===== src/rtl/vga_sync_gen.sv =====
// Raster timing generator: X/Y counters with registered DE, HSYNC, VSYNC, PIX_CE, FRAME_START.
// Optional VGA_SYNC_PIPE_EN delays DE/HSYNC/VSYNC by one CE tick.
module vga_sync_gen #(
  parameter int   H_ACTIVE = 640,
  parameter int   H_FP     = 16,
  parameter int   H_SYNC   = 96,
  parameter int   H_BP     = 48,
  parameter int   V_ACTIVE = 480,
  parameter int   V_FP     = 10,
  parameter int   V_SYNC   = 2,
  parameter int   V_BP     = 33,
  parameter logic SYNC_POL = 1'b0,
  parameter int   CW       = 10
) (
  input  logic          CLK,
  input  logic          RESET,
  input  logic          CE,
  output logic [CW-1:0] X,
  output logic [CW-1:0] Y,
  output logic          DE,
  output logic          HSYNC,
  output logic          VSYNC,
  output logic          PIX_CE,
  output logic          FRAME_START
);

  localparam int H_TOTAL = H_ACTIVE + H_FP + H_SYNC + H_BP;
  localparam int V_TOTAL = V_ACTIVE + V_FP + V_SYNC + V_BP;

  localparam logic [CW-1:0] H_LAST = CW'(H_TOTAL - 1);
  localparam logic [CW-1:0] V_LAST = CW'(V_TOTAL - 1);
  localparam logic [CW-1:0] H_VIS  = CW'(H_ACTIVE);
  localparam logic [CW-1:0] V_VIS  = CW'(V_ACTIVE);
  localparam logic [CW-1:0] HS_BEG = CW'(H_ACTIVE + H_FP);
  localparam logic [CW-1:0] HS_END = CW'(H_ACTIVE + H_FP + H_SYNC);
  localparam logic [CW-1:0] VS_BEG = CW'(V_ACTIVE + V_FP);
  localparam logic [CW-1:0] VS_END = CW'(V_ACTIVE + V_FP + V_SYNC);

  logic [CW-1:0] x_nxt;
  logic [CW-1:0] y_nxt;
  logic          h_wrap;
  logic          de_nxt;
  logic          hs_nxt;
  logic          vs_nxt;
  logic          de_r;
  logic          hs_r;
  logic          vs_r;

  // Sync/DE decode from the next position keeps them aligned with X/Y
  always_comb begin
    h_wrap = (X == H_LAST);
    x_nxt  = h_wrap ? '0 : X + CW'(1);
    y_nxt  = Y;
    if (h_wrap)
      y_nxt = (Y == V_LAST) ? '0 : Y + CW'(1);
    de_nxt = (x_nxt < H_VIS) && (y_nxt < V_VIS);
    hs_nxt = (x_nxt >= HS_BEG && x_nxt < HS_END)
           ? SYNC_POL : ~SYNC_POL;
    vs_nxt = (y_nxt >= VS_BEG && y_nxt < VS_END)
           ? SYNC_POL : ~SYNC_POL;
  end

  always_ff @(posedge CLK or negedge RESET) begin
    if (!RESET) begin
      X           <= H_LAST;
      Y           <= V_LAST;
      de_r        <= 1'b0;
      hs_r        <= ~SYNC_POL;
      vs_r        <= ~SYNC_POL;
      PIX_CE      <= 1'b0;
      FRAME_START <= 1'b0;
    end else if (CE) begin
      X           <= x_nxt;
      Y           <= y_nxt;
      de_r        <= de_nxt;
      hs_r        <= hs_nxt;
      vs_r        <= vs_nxt;
      PIX_CE      <= de_nxt;
      FRAME_START <= (x_nxt == '0) && (y_nxt == '0);
    end else begin
      PIX_CE      <= 1'b0;
      FRAME_START <= 1'b0;
    end
  end

`ifdef VGA_SYNC_PIPE_EN
  always_ff @(posedge CLK or negedge RESET) begin
    if (!RESET) begin
      DE    <= 1'b0;
      HSYNC <= ~SYNC_POL;
      VSYNC <= ~SYNC_POL;
    end else if (CE) begin
      DE    <= de_r;
      HSYNC <= hs_r;
      VSYNC <= vs_r;
    end
  end
`else
  assign DE    = de_r;
  assign HSYNC = hs_r;
  assign VSYNC = vs_r;
`endif

endmodule


===== config.mk =====
export PLATFORM = asap7
export DESIGN_NAME = vga_sync_gen
export DESIGN_NICKNAME = d
export VERILOG_FILES = /design/src/rtl/vga_sync_gen.sv
export SDC_FILE = /design/constraint.sdc
export NUM_CORES = 1
export LEC_CHECK = 0
export ABC_CLOCK_PERIOD_IN_PS = 280
export BUFFER_PORTS_ARGS = -buffer_cell BUFx4_ASAP7_75t_R
export CAP_MARGIN = 20
export CORE_MARGIN = 3
export CORE_UTILIZATION = 57
export CORNER = BC
export CTS_CLUSTER_DIAMETER = 5
export DETAILED_ROUTE_END_ITERATION = 12
export GPL_TIMING_DRIVEN = 0
export PLACE_DENSITY = 0.83
export SYNTH_ARGS = -nofsm -noshare
export SYNTH_HDL_FRONTEND = slang
export SYNTH_SLANG_ARGS = --single-unit

===== constraint.sdc =====
# times in ps, capacitances in fF
create_clock -name CLK -period 280 [get_ports CLK]
set_input_delay 56 -clock CLK [delete_from_list [all_inputs] [get_ports CLK]]
set_output_delay 56 -clock CLK [all_outputs]
set_load 2 [all_outputs]

Word-level counts from Yosys, hierarchy flattened
Index checks and enable logic that the tools add are counted.
{"block": "word_totals", "register_bits": 25, "latch_bits": 0, "mem_bits_rw": 0, "mem_bits_ro": 0, "input_bits": 3, "output_inout_bits": 25, "elab_cells": 30, "n_memories": 0}
{"block": "classes", "addsub": 2, "n_mul": 0, "div": 0, "order_cmp": 6, "n_eq_ne": 2, "shifts": 0, "mux": 7, "n_bitwise": 0, "n_reduce_logical": 6}
{"op": "$mux 10", "count": 3}
{"op": "$add 10x1->10 const B", "count": 2}
{"op": "$eq 10x10->1 const B", "count": 2}
{"op": "$logic_not 10->1", "count": 2}
{"op": "$lt 10x10->1 const B", "count": 2}
{"op": "$lt 10x9->1 const B", "count": 2}
{"op": "$ge 10x10->1 const B", "count": 1}
{"op": "$ge 10x9->1 const B", "count": 1}
{"op": "$logic_and 1x1->1", "count": 4}
{"op": "$mux 1", "count": 4}

Depth between registers and ports, before layout
Gate-level depths: netlist (run 1).
{"block": "logic_depth", "word_depth": 6, "mapped_depth": 8, "ltp_nobuf": 6}

Least setup slack after synthesis (run 1)
No wires, ideal clock.
{"block": "synth_path", "path_type": "flip-flop to flip-flop", "startpoint": "register X[4]", "endpoint": "register FRAME_START", "setup_time_ps": 15.1, "arrival_ps": 216.8, "required_ps": 264.9, "slack_ps": 48.0, "stages_incl_launch_ff": 7, "n_path_buf": 1, "cell_sequence": "DFFASRHQNx1 > OR5x1 > BUFx6f > OR5x2 > NAND2x1 > AND5x1 > AND5x1"}
{"block": "synth_via", "elab_chain_len": 5, "elab_cells_between_ends": 8, "cone_classes": "add/sub: 1; eq/ne: 1; mux: 3; reduce/logical: 3"}
{"item": "start, declared", "line": "18", "rtl": "output logic [CW-1:0] X,"}
{"item": "start signal, assigned", "line": "73", "rtl": "X <= x_nxt;"}
{"item": "$add 10x1->10 / $eq 10x10->1 (equally long branches)", "line": "52, 51"}
{"item": "$mux 10, on equally long branches", "line": "52, 54"}
{"item": "$logic_not 10->1", "line": "79", "rtl": "FRAME_START <= (x_nxt == '0) && (y_nxt == '0);"}
{"item": "$logic_and 1x1->1 *", "line": "79"}
{"item": "$mux 1 *", "line": "72", "rtl": "end else if (CE) begin"}
{"item": "end signal, assigned", "line": "79"}
{"item": "end, declared", "line": "24", "rtl": "output logic FRAME_START"}
Every way passes the cells marked *; elsewhere a longest branch is shown, timed or not.
A chain may end at the register's enable or synchronous reset.

Final worst setup path (run 1)
Same ends and word-level chain as after synthesis.

==> out/results.ini, run 1 <==
[logic_synthesis]
synth.cell_area_um2 = 24.7
yosysTopAreaCell = DFFASRHQNx1
synth.distinct_cells = 38
synth.area.top_cells = DFFASRHQNx1 38%, XNOR2x2 7.1%, INVx1 5.3%, OR4x1 3.7%, OAI21x1 3.3%
synth_compound_area_share_pct = 15.7
synth_simple_gate_area_share_pct = 28.3
synth_top_area_share_pct = 38.4
synthCells = 185
syn_area_per_cell_um2 = 0.134
yosys_register_bits = 25
synth_fa_ha_area_share_pct = 0
synth_xor_xnor_area_share_pct = 7.85
yosysMostFrequentCell = INVx1
synth_warnings = 1
async_flop_share_pct = 100
synth_comb_area_leader = simple AND/OR/NAND/NOR gates
synth.yosys.seq_area_share_pct = 38.4
ys.flop_type = DFFASRHQNx1
yosys-top-cells-count = 30 x INVx1, 25 x DFFASRHQNx1, 11 x XNOR2x2

[clock_network]
clk_path_buf_depth = 2
holdBufCountCts = 0
clk_pin_slew_ps = 31
clkLatencyLatePin_ps = 37
cts_setup_buffers = 0
cts_tree = built
clkSinkCount = 25
cts_buffers = 3
cts_resized = 0
cts_root_buf = BUFx2
ctsHtreeMaxLevel = 1

[timing]
hold_viol = 0
setup_ws_ps = 33.8
slew_headroom_pct = 83.2
finalSetupTns_ps = 0
clock_skew_ps = 3.91
fin_crit_sh_pct = 87.9
finalSetupViolations = 0
final_max_slew_viol_count = 0
fmax_ghz = 4.06
fin_crit_ps = 246
tightest_slew_ps = 53.8
rsz0062_at_grt = false

[cells_and_area]
syn2layout_area_growth_pct = 22.0
layout-drive-gt1-share_pct = 35.0
nets = 244
num-fill-cells = 234
diodes = 0

[power]
power_density_nw_per_um2 = 18600
leakagePower_nw = 17.8
ir_drop_v = 0.00728
power.total_mw = 0.560

[job]
maxCapViolCount = 0

[worst_setup_path]
slowest_delay_ps = 59
path_class = reg -> reg
slowest_stage = DFFASRHQNx1
cp.arrival_ps = 271
worstPathCellList = OR5x1 > BUFx6f > NOR3x1 > BUFx3 > OA21x2 > AND5x1 > AND5x1
cp-start-kind = flip-flop
end_kind = flip-flop
required_ps = 305
path_max_fanout = 10
crit_buf_inv = 2
cpMostUsedCell = AND5x1
cpLargestDelayFamily = simple AND/OR/NAND/NOR gates

[die]
ios = 28
die_x_um = 12.6
core_um2 = 40.6
die_height_um = 12.6
die_area_um2 = 158
start_util_pct = 60.9
fp-row-count = 23

[status]
status = complete, no violations

[detailed_routing]
wl_per_cell_um = 1.78
viasPerCell = 6.29
firstDrtPassIters = 2
num_vias = 1799
routed_wl_um = 509
postRouteAntennaNets = 0
drt_first_iter_violations = 58
route.detailed.drc = 0

[placed_design]
io_buffers = 27
dp_slack_ps = 39.0
dp_hpwl_um = 400
gp_congestion = 0.488

[grt]
grt_pass1_wl_um = 817
grt-ovfl-total = 0
grt_max_degree = 26
grt_pass1_vias = 1669
grt_use_total_pct = 3.86

[min_path]
hp-class = in -> async

## final timing paths
check,from,endpoint,slack (ps),depth (start not counted)
hold reg to reg,VSYNC$_DFFE_PN1P_,VSYNC$_DFFE_PN1P_,39,1
min in group CLK,VSYNC$_DFFE_PN1P_,VSYNC$_DFFE_PN1P_,39,1
hold / removal,RESET,FRAME_START$_DFF_PN0_,23,1
max in group asynchronous,RESET,HSYNC$_DFFE_PN1P_,223,1
setup reg to reg,X[4]$_DFFE_PN1P_,FRAME_START$_DFF_PN0_,34,7
setup / recovery,X[4]$_DFFE_PN1P_,FRAME_START$_DFF_PN0_,34,7
## metrics by stage
step	instances	cell area (um^2)	hold slack [ps]	utilization, %
after floorplan	209	25.7	30.2	-
after global placement	282	29.8	38.5	73.6
after detailed placement	282	29.8	39.7	73.6
after CTS	286	30.1	23.8	74.3
after global routing	286	30.1	22.9	74.3
final	286	30.1	22.7	74.3
## worst register-to-register path: cells and delay by family (launching register included)
kind                   cells  stage delay, ps
DFF                        1              59
AOI/OAI and AO/OA          1              21
and+or+nand+nor            4             113
buffers and inverters      2              41
## metal layers
layer  global-route usage, %  routed length, um
M2                      7.92                177
M3                      7.92                247
M4                      2.16                 74
M5                     0.673                 10
M6                         0                  0
M7                         0                  0
## logic make-up after synthesis
group           count (synthesis)
xor+xnor                       12
simple gates                   70
other cells                     1
compound gates                 34
flops                          25
buf+inv                        43
## power by group
part	leakage, nW	switching (mW)	internal [mW]	total, mW
clock	0.174	0.0405	0.0192	0.0597
sequential	3.00	0.0379	0.165	0.203
combinational	14.6	0.139	0.158	0.297
total	17.8	0.218	0.342	0.560
## layout by cell type, fill, tap and decap left out, types with 2 or more instances in the layout
cell type    instances
OR4x1                9
BUFx2               13
OR2x2                6
OAI21x1              7
AO32x1               2
AND4x1               4
AOI21x1              3
OAI22x1              2
AND3x1               7
XNOR2x2             11
NOR2x1               8
INVx1               30
OA21x2               7
OR3x1                9
AND2x2               6
DFFASRHQNx1         25
TIEHIx1             25
OA211x2              2
NAND2x1              9
AND5x1               2
NOR3x1               2
BUFx3                3
AO21x1               6
BUFx4               27
## registers in the layout (all words and copies together), names as in the netlist
signal	flops
FRAME_START	1
PIX_CE	1
DE	1
HSYNC	1
VSYNC	1
Y	10
X	10
## final cells by class
class,count,area (um^2),area share [%]
plain buffers,13,1.06,3.53
tie cells,25,1.09,3.63
clock buffers,4,0.292,0.968
flip-flops and latches,25,9.48,31.4
inverters,30,1.31,4.35
repair buffers,27,2.76,9.14
multi-input cells,116,12.8,42.5
well taps,46,1.34,4.45
(Power assumes the default switching activity.)
==> run 2: changes to the inputs <==
==> config.mk (replaced) <==
export PLATFORM = asap7
export DESIGN_NAME = vga_sync_gen
export DESIGN_NICKNAME = d
export VERILOG_FILES = /design/src/rtl/vga_sync_gen.sv
export SDC_FILE = /design/constraint.sdc
export NUM_CORES = 1
export LEC_CHECK = 0
export ABC_CLOCK_PERIOD_IN_PS = 310
export BUFFER_PORTS_ARGS = -buffer_cell BUFx4_ASAP7_75t_R
export CAP_MARGIN = 20
export CORE_MARGIN = 3
export CORE_UTILIZATION = 62
export CORNER = BC
export CTS_CLUSTER_DIAMETER = 5
export DETAILED_ROUTE_END_ITERATION = 12
export GPL_TIMING_DRIVEN = 0
export PLACE_DENSITY = 0.89
export SYNTH_ARGS = -nofsm -noshare
export SYNTH_HDL_FRONTEND = slang
export SYNTH_SLANG_ARGS = --single-unit
==> constraint.sdc (replaced) <==
# times in ps, capacitances in fF
create_clock -name CLK -period 310 [get_ports CLK]
set_input_delay 62 -clock CLK [delete_from_list [all_inputs] [get_ports CLK]]
set_output_delay 62 -clock CLK [all_outputs]
set_load 2 [all_outputs]
==> out/results.ini, run 2 (synthesis results as in run 1) <==
[grt]
busiest_layer = M3
grt_pass1_wl_um = 826  ; +1.1%
grt_pass1_vias = 1696  ; +1.6%
grtUsagem2_pct = 8.46  ; +0.54 points
grt_use_total_pct = 4.12  ; +0.26 points
grt_max_degree = 26  ; unchanged
grt-ovfl-total = 0  ; unchanged
grt_use_m3_pct = 8.62  ; +0.70 points
grtUsagem4_pct = 2.09  ; -0.070 points

[clock_network]
clk_path_buf_depth = 2  ; unchanged
clkSinkCount = 25  ; unchanged
clk_pin_slew_ps = 30  ; -2 ps
cts_root_buf = BUFx2
cts_tree = built
cts_setup_buffers = 0  ; unchanged
holdBufCountCts = 0  ; unchanged
cts_buffers = 3  ; unchanged
cts_resized = 0  ; unchanged
ctsHtreeMaxLevel = 1  ; unchanged
clkLatencyLatePin_ps = 36  ; about the same

[cells_and_area]
layout_common_cells = 30 x INVx1, 27 x BUFx4, 25 x DFFASRHQNx1, 25 x TIEHIx1, 13 x BUFx2
nets = 244  ; unchanged
syn2layout_area_growth_pct = 21.8
layout-drive-gt1-share_pct = 35.0  ; unchanged
final_common_cell = INVx1
diodes = 0  ; unchanged
reg.largest.list = X: 10 flops, Y: 10 flops
design_area_um2 = 30.1  ; -0.19%

[detailed_routing]
num_vias = 1819  ; +1.1%
wl_m3_um = 260  ; +5.3%
wl_m2_um = 159  ; -10%
viasPerCell = 6.40  ; +1.8%
drt_first_iter_violations = 23  ; -60%
routed_wl_um = 505  ; -0.79%
route.detailed.drc = 0  ; unchanged
postRouteAntennaNets = 0  ; unchanged
firstDrtPassIters = 4  ; +2
wl_per_cell_um = 1.78  ; about the same
m4_length_um = 73  ; -1.4%

[worst_setup_path]
cpLargestDelayFamily = simple AND/OR/NAND/NOR gates
r2r-end = FRAME_START$_DFF_PN0_
slowest_delay_ps = 60  ; about the same
cpMostUsedCell = AND5x1
crit_buf_inv = 1  ; -1
reg2reg_slack_ps = 64  ; +30 ps
end_kind = flip-flop
timing.reg2reg.worst_path_depth = 6  ; -1
slowest_stage = DFFASRHQNx1
path_class = reg -> reg
worstPathCellList = OR5x1 > BUFx6f > OR5x2 > NAND2x1 > AND5x1 > AND5x1
cp-start-kind = flip-flop
rr_startpoint = X[4]$_DFFE_PN1P_
required_ps = 334  ; +29 ps
path_max_fanout = 8  ; -2
cp.arrival_ps = 270  ; about the same

[power]
power.total_mw = 0.506  ; -9.7%
power_density_nw_per_um2 = 16800  ; -9.5%
ir_drop_v = 0.00711  ; -2.4%
leakagePower_nw = 17.8  ; unchanged

[timing]
slew_headroom_pct = 83.8  ; +0.57 points
final_max_slew_viol_count = 0  ; unchanged
rsz0062_at_grt = false
tightest_slew_ps = 52.0  ; -1.84 ps
clock_skew_ps = 3.25  ; -0.656 ps
setup_ws_ps = 63.7  ; +29.9 ps
finalSetupViolations = 0  ; unchanged
finalSetupTns_ps = 0  ; unchanged
hold_slack_ps = 30.2  ; +7.49 ps
hold_viol = 0  ; unchanged
fin_crit_sh_pct = 79.5  ; -8.5 points
fin_crit_ps = 246  ; +0.146 ps
fmax_ghz = 4.06  ; about the same

[die]
fp-row-count = 22  ; -4.3%
die_height_um = 12.3  ; -2.2%
ios = 28  ; unchanged
core_um2 = 37.2  ; -8.3%
die_x_um = 12.3  ; -2.2%
start_util_pct = 66.4  ; +5.5 points
die_area_um2 = 152  ; -4.3%

[placed_design]
dp_slack_ps = 69.2  ; +30.2 ps
gp_congestion = 0.490  ; +0.37%
place_area_um2 = 29.8  ; -0.20%
dp_hpwl_um = 412  ; +3.2%
io_buffers = 27  ; unchanged

[status]
status = complete, no violations

[min_path]
hp-class = in -> async

[job]
maxCapViolCount = 0  ; unchanged

[run 2: cell type report]
class / instances / area [um^2]
buffer: 13 / 1.06
clock buffer: 4 / 0.292
fill: 184 / 7.13
inverter: 30 / 1.31
multi-input combinational: 116 / 12.8
sequential: 25 / 9.48
tap: 44 / 1.28
tie: 25 / 1.09
timing repair buffer: 27 / 2.76
[run 2: worst max-delay path by stage]
| stage | startpoint | end | slack (ps) | cells past startpoint |
|---|---|---|---|---|
| floorplan | X[4]$_DFFE_PN1P_ | FRAME_START$_DFF_PN0_ | 78 | 6 |
| global placement | X[4]$_DFFE_PN1P_ | FRAME_START$_DFF_PN0_ | 70 | 6 |
| detailed placement | X[4]$_DFFE_PN1P_ | FRAME_START$_DFF_PN0_ | 69 | 6 |
| CTS | X[4]$_DFFE_PN1P_ | FRAME_START$_DFF_PN0_ | 65 | 6 |
| global route | X[4]$_DFFE_PN1P_ | FRAME_START$_DFF_PN0_ | 59 | 6 |
| finish | X[4]$_DFFE_PN1P_ | FRAME_START$_DFF_PN0_ | 64 | 6 |
[run 2: per-layer routing]
metal / up-vias / part of all wire [%]
M2: 961 / 31
M6: 0 / 0
M1: 707 / -
M4: 17 / 14
M7: - / 0
M5: 0 / 2.2
M3: 134 / 51
[run 2: worst reg2reg max path: cells and delay by family, from the launching register on]
family                 cells  stage delay [ps]
DFF                        1               60
and+or+nand+nor            5              157
buffers and inverters      1               17
[run 2: per-stage QoR]
step / util, % / std cells
after detailed placement: 80.1 / 280
after floorplan: - / 209
final: 80.8 / 284
after global routing: 80.8 / 284
after global placement: 80.1 / 280
after CTS: 80.8 / 284
[run 2: power by group]
| group | switching (mW) | internal [mW] | total (mW) |
|---|---|---|---|
| clock network | 0.0359 | 0.0174 | 0.0533 |
| logic | 0.127 | 0.143 | 0.269 |
| registers | 0.0342 | 0.149 | 0.183 |
==> run 3: changes to the inputs <==
==> config.mk (replaced) <==
export PLATFORM = asap7
export DESIGN_NAME = vga_sync_gen
export DESIGN_NICKNAME = d
export VERILOG_FILES = /design/src/rtl/vga_sync_gen.sv
export SDC_FILE = /design/constraint.sdc
export NUM_CORES = 1
export LEC_CHECK = 0
export ABC_CLOCK_PERIOD_IN_PS = 245
export BUFFER_PORTS_ARGS = -buffer_cell BUFx4_ASAP7_75t_R
export CAP_MARGIN = 20
export CORE_MARGIN = 3
export CORE_UTILIZATION = 57
export CORNER = BC
export CTS_CLUSTER_DIAMETER = 5
export DETAILED_ROUTE_END_ITERATION = 12
export GPL_TIMING_DRIVEN = 0
export PLACE_DENSITY = 0.83
export SYNTH_ARGS = -nofsm -noshare
export SYNTH_HDL_FRONTEND = slang
export SYNTH_SLANG_ARGS = --single-unit
==> constraint.sdc (replaced) <==
# times in ps, capacitances in fF
create_clock -name CLK -period 245 [get_ports CLK]
set_input_delay 49 -clock CLK [delete_from_list [all_inputs] [get_ports CLK]]
set_output_delay 49 -clock CLK [all_outputs]
set_load 2 [all_outputs]
==> out/results.ini, run 3 (synthesis results as in run 1) <==
[timing]
fmax_ghz = 4.20  ; +3.4%
clock_skew_ps = 3.99  ; +0.743 ps
setup_ws_ps = 6.71  ; -57.0 ps
finalSetupTns_ps = 0  ; unchanged
hold_viol = 0  ; unchanged
slew_headroom_pct = 83.2  ; -0.55 points
fin_crit_sh_pct = 97.3  ; +18 points
tightest_slew_ps = 53.8  ; +1.76 ps
hold_slack_ps = 15.5  ; -14.7 ps
rsz0062_at_grt = false
final_max_slew_viol_count = 0  ; unchanged
fin_crit_ps = 238  ; -8.00 ps
finalSetupViolations = 0  ; unchanged

[placed_design]
place_area_um2 = 29.8  ; +0.20%
dp_hpwl_um = 400  ; -3.1%
io_buffers = 27  ; unchanged
gp_congestion = 0.488  ; -0.37%
dp_slack_ps = 4.00  ; -65.2 ps

[cells_and_area]
layout_common_cells = 30 x INVx1, 27 x BUFx4, 25 x DFFASRHQNx1, 25 x TIEHIx1, 13 x BUFx2
syn2layout_area_growth_pct = 23.8
layout-drive-gt1-share_pct = 36.3  ; +1.3 points
diodes = 0  ; unchanged
reg.largest.list = X: 10 flops, Y: 10 flops
design_area_um2 = 30.6  ; +1.6%
num-fill-cells = 230  ; +25%
final_common_cell = INVx1
nets = 249  ; +2.0%

[worst_setup_path]
worstPathCellList = OR5x1 > BUFx6f > NOR3x1 > BUFx3 > OA21x2 > AND5x1 > AND5x1
end_kind = flip-flop
required_ps = 272  ; -62 ps
slowest_stage = DFFASRHQNx1
path_class = reg -> reg
cpMostUsedCell = AND5x1
cp-start-kind = flip-flop
cp.arrival_ps = 265  ; -5 ps
path_max_fanout = 10  ; +2
slowest_delay_ps = 57  ; -3 ps

[grt]
grt_pass1_vias = 1683  ; -0.77%
grt_max_degree = 26  ; unchanged
grt_use_total_pct = 3.88  ; -0.25 points
grt_pass1_wl_um = 821  ; -0.61%
grt-ovfl-total = 0  ; unchanged

[detailed_routing]
wl_m2_um = 181  ; +14%
m4_length_um = 70  ; -4.1%
postRouteAntennaNets = 0  ; unchanged
viasPerCell = 6.34  ; -1.0%
wl_m3_um = 258  ; -0.77%
firstDrtPassIters = 2  ; -2
drt_first_iter_violations = 48  ; +110%
num_vias = 1845  ; +1.4%
route.detailed.drc = 0  ; unchanged
routed_wl_um = 520  ; +3.0%
wl_per_cell_um = 1.79  ; +0.49%

[status]
status = complete, no violations

[die]
fp-row-count = 23  ; +4.5%
die_x_um = 12.6  ; +2.2%
die_area_um2 = 158  ; +4.5%
start_util_pct = 60.9  ; -5.5 points
core_um2 = 40.6  ; +9.1%
ios = 28  ; unchanged
die_height_um = 12.6  ; +2.2%

[clock_network]
clk_pin_slew_ps = 32  ; +2 ps
ctsHtreeMaxLevel = 1  ; unchanged
cts_buffers = 3  ; unchanged
clkSinkCount = 25  ; unchanged
cts_tree = built
cts_resized = 0  ; unchanged
cts_root_buf = BUFx2
clkLatencyLatePin_ps = 37  ; about the same
clk_path_buf_depth = 2  ; unchanged

[power]
power.total_mw = 0.660  ; +31%
leakagePower_nw = 18.2  ; +2.3%
ir_drop_v = 0.00846  ; +19%
power_density_nw_per_um2 = 21600  ; +28%

[job]
maxCapViolCount = 0  ; unchanged

[min_path]
hp-class = in -> async

==> run 3: cell types whose count changed in the layout (fill, tap and decap cells not counted), sizes merged <==
cell  before  now
BUF       44   49
==> run 3: repair_timing <==
item / in CTS / in global routing
cloned: 0 / 0
hold buffers: 0 / 0
pin swaps: 0 / 1
setup endpoints to repair: 1 / 1
setup buffers: 1 / 4
==> run 3: final timing paths <==
check	startpoint	to	slack (ps)	cells past startpoint
max reg2reg	X[0]$_DFFE_PN1P_	FRAME_START$_DFF_PN0_	7	7
min reg2reg	VSYNC$_DFFE_PN1P_	VSYNC$_DFFE_PN1P_	39	1
min in group CLK	VSYNC$_DFFE_PN1P_	VSYNC$_DFFE_PN1P_	39	1
max in group asynchronous	RESET	HSYNC$_DFFE_PN1P_	195	1
max	X[0]$_DFFE_PN1P_	FRAME_START$_DFF_PN0_	7	7
min	RESET	FRAME_START$_DFF_PN0_	15	1
==> run 3: stage by stage <==
stage	cells	util (%)
global route	291	75.4
detailed placement	282	73.6
global placement	282	73.6
floorplan	209	-
finish	291	75.4
CTS	287	74.5
==> run 3: layout make-up <==
class / count / area, um^2 / area share [%]
plain buffers: 13 / 1.06 / 3.48
clock buffers: 4 / 0.292 / 0.954
inverters: 30 / 1.31 / 4.29
multi-input cells: 116 / 12.8 / 41.9
flip-flops and latches: 25 / 9.48 / 31.0
well taps: 46 / 1.34 / 4.39
tie cells: 25 / 1.09 / 3.58
repair buffers: 32 / 3.19 / 10.4
==> run 3: worst max-delay path: cells and delay by family (launching register included) <==
kind / cells / cell delay, ps
and+or+nand+nor: 4 / 107
DFF: 1 / 57
AOI/OAI and AO/OA: 1 / 20
buffers and inverters: 2 / 41
==> run 3: power breakdown <==
part | internal [mW] | switching [mW] | leakage [nW]
registers | 0.188 | 0.0348 | 3.00
clock network | 0.0220 | 0.0467 | 0.174
logic | 0.196 | 0.172 | 15.0
==> run 3: per-layer routing <==
metal / GRT usage, % / share of wire [%] / vias to the layer above
M7: 0 / 0 / -
M6: 0 / 0 / 0
M5: 0.673 / 1.7 / 0
M4: 2.16 / 13 / 19
M3: 8.00 / 50 / 104
M2: 7.92 / 35 / 1006
M1: - / - / 716
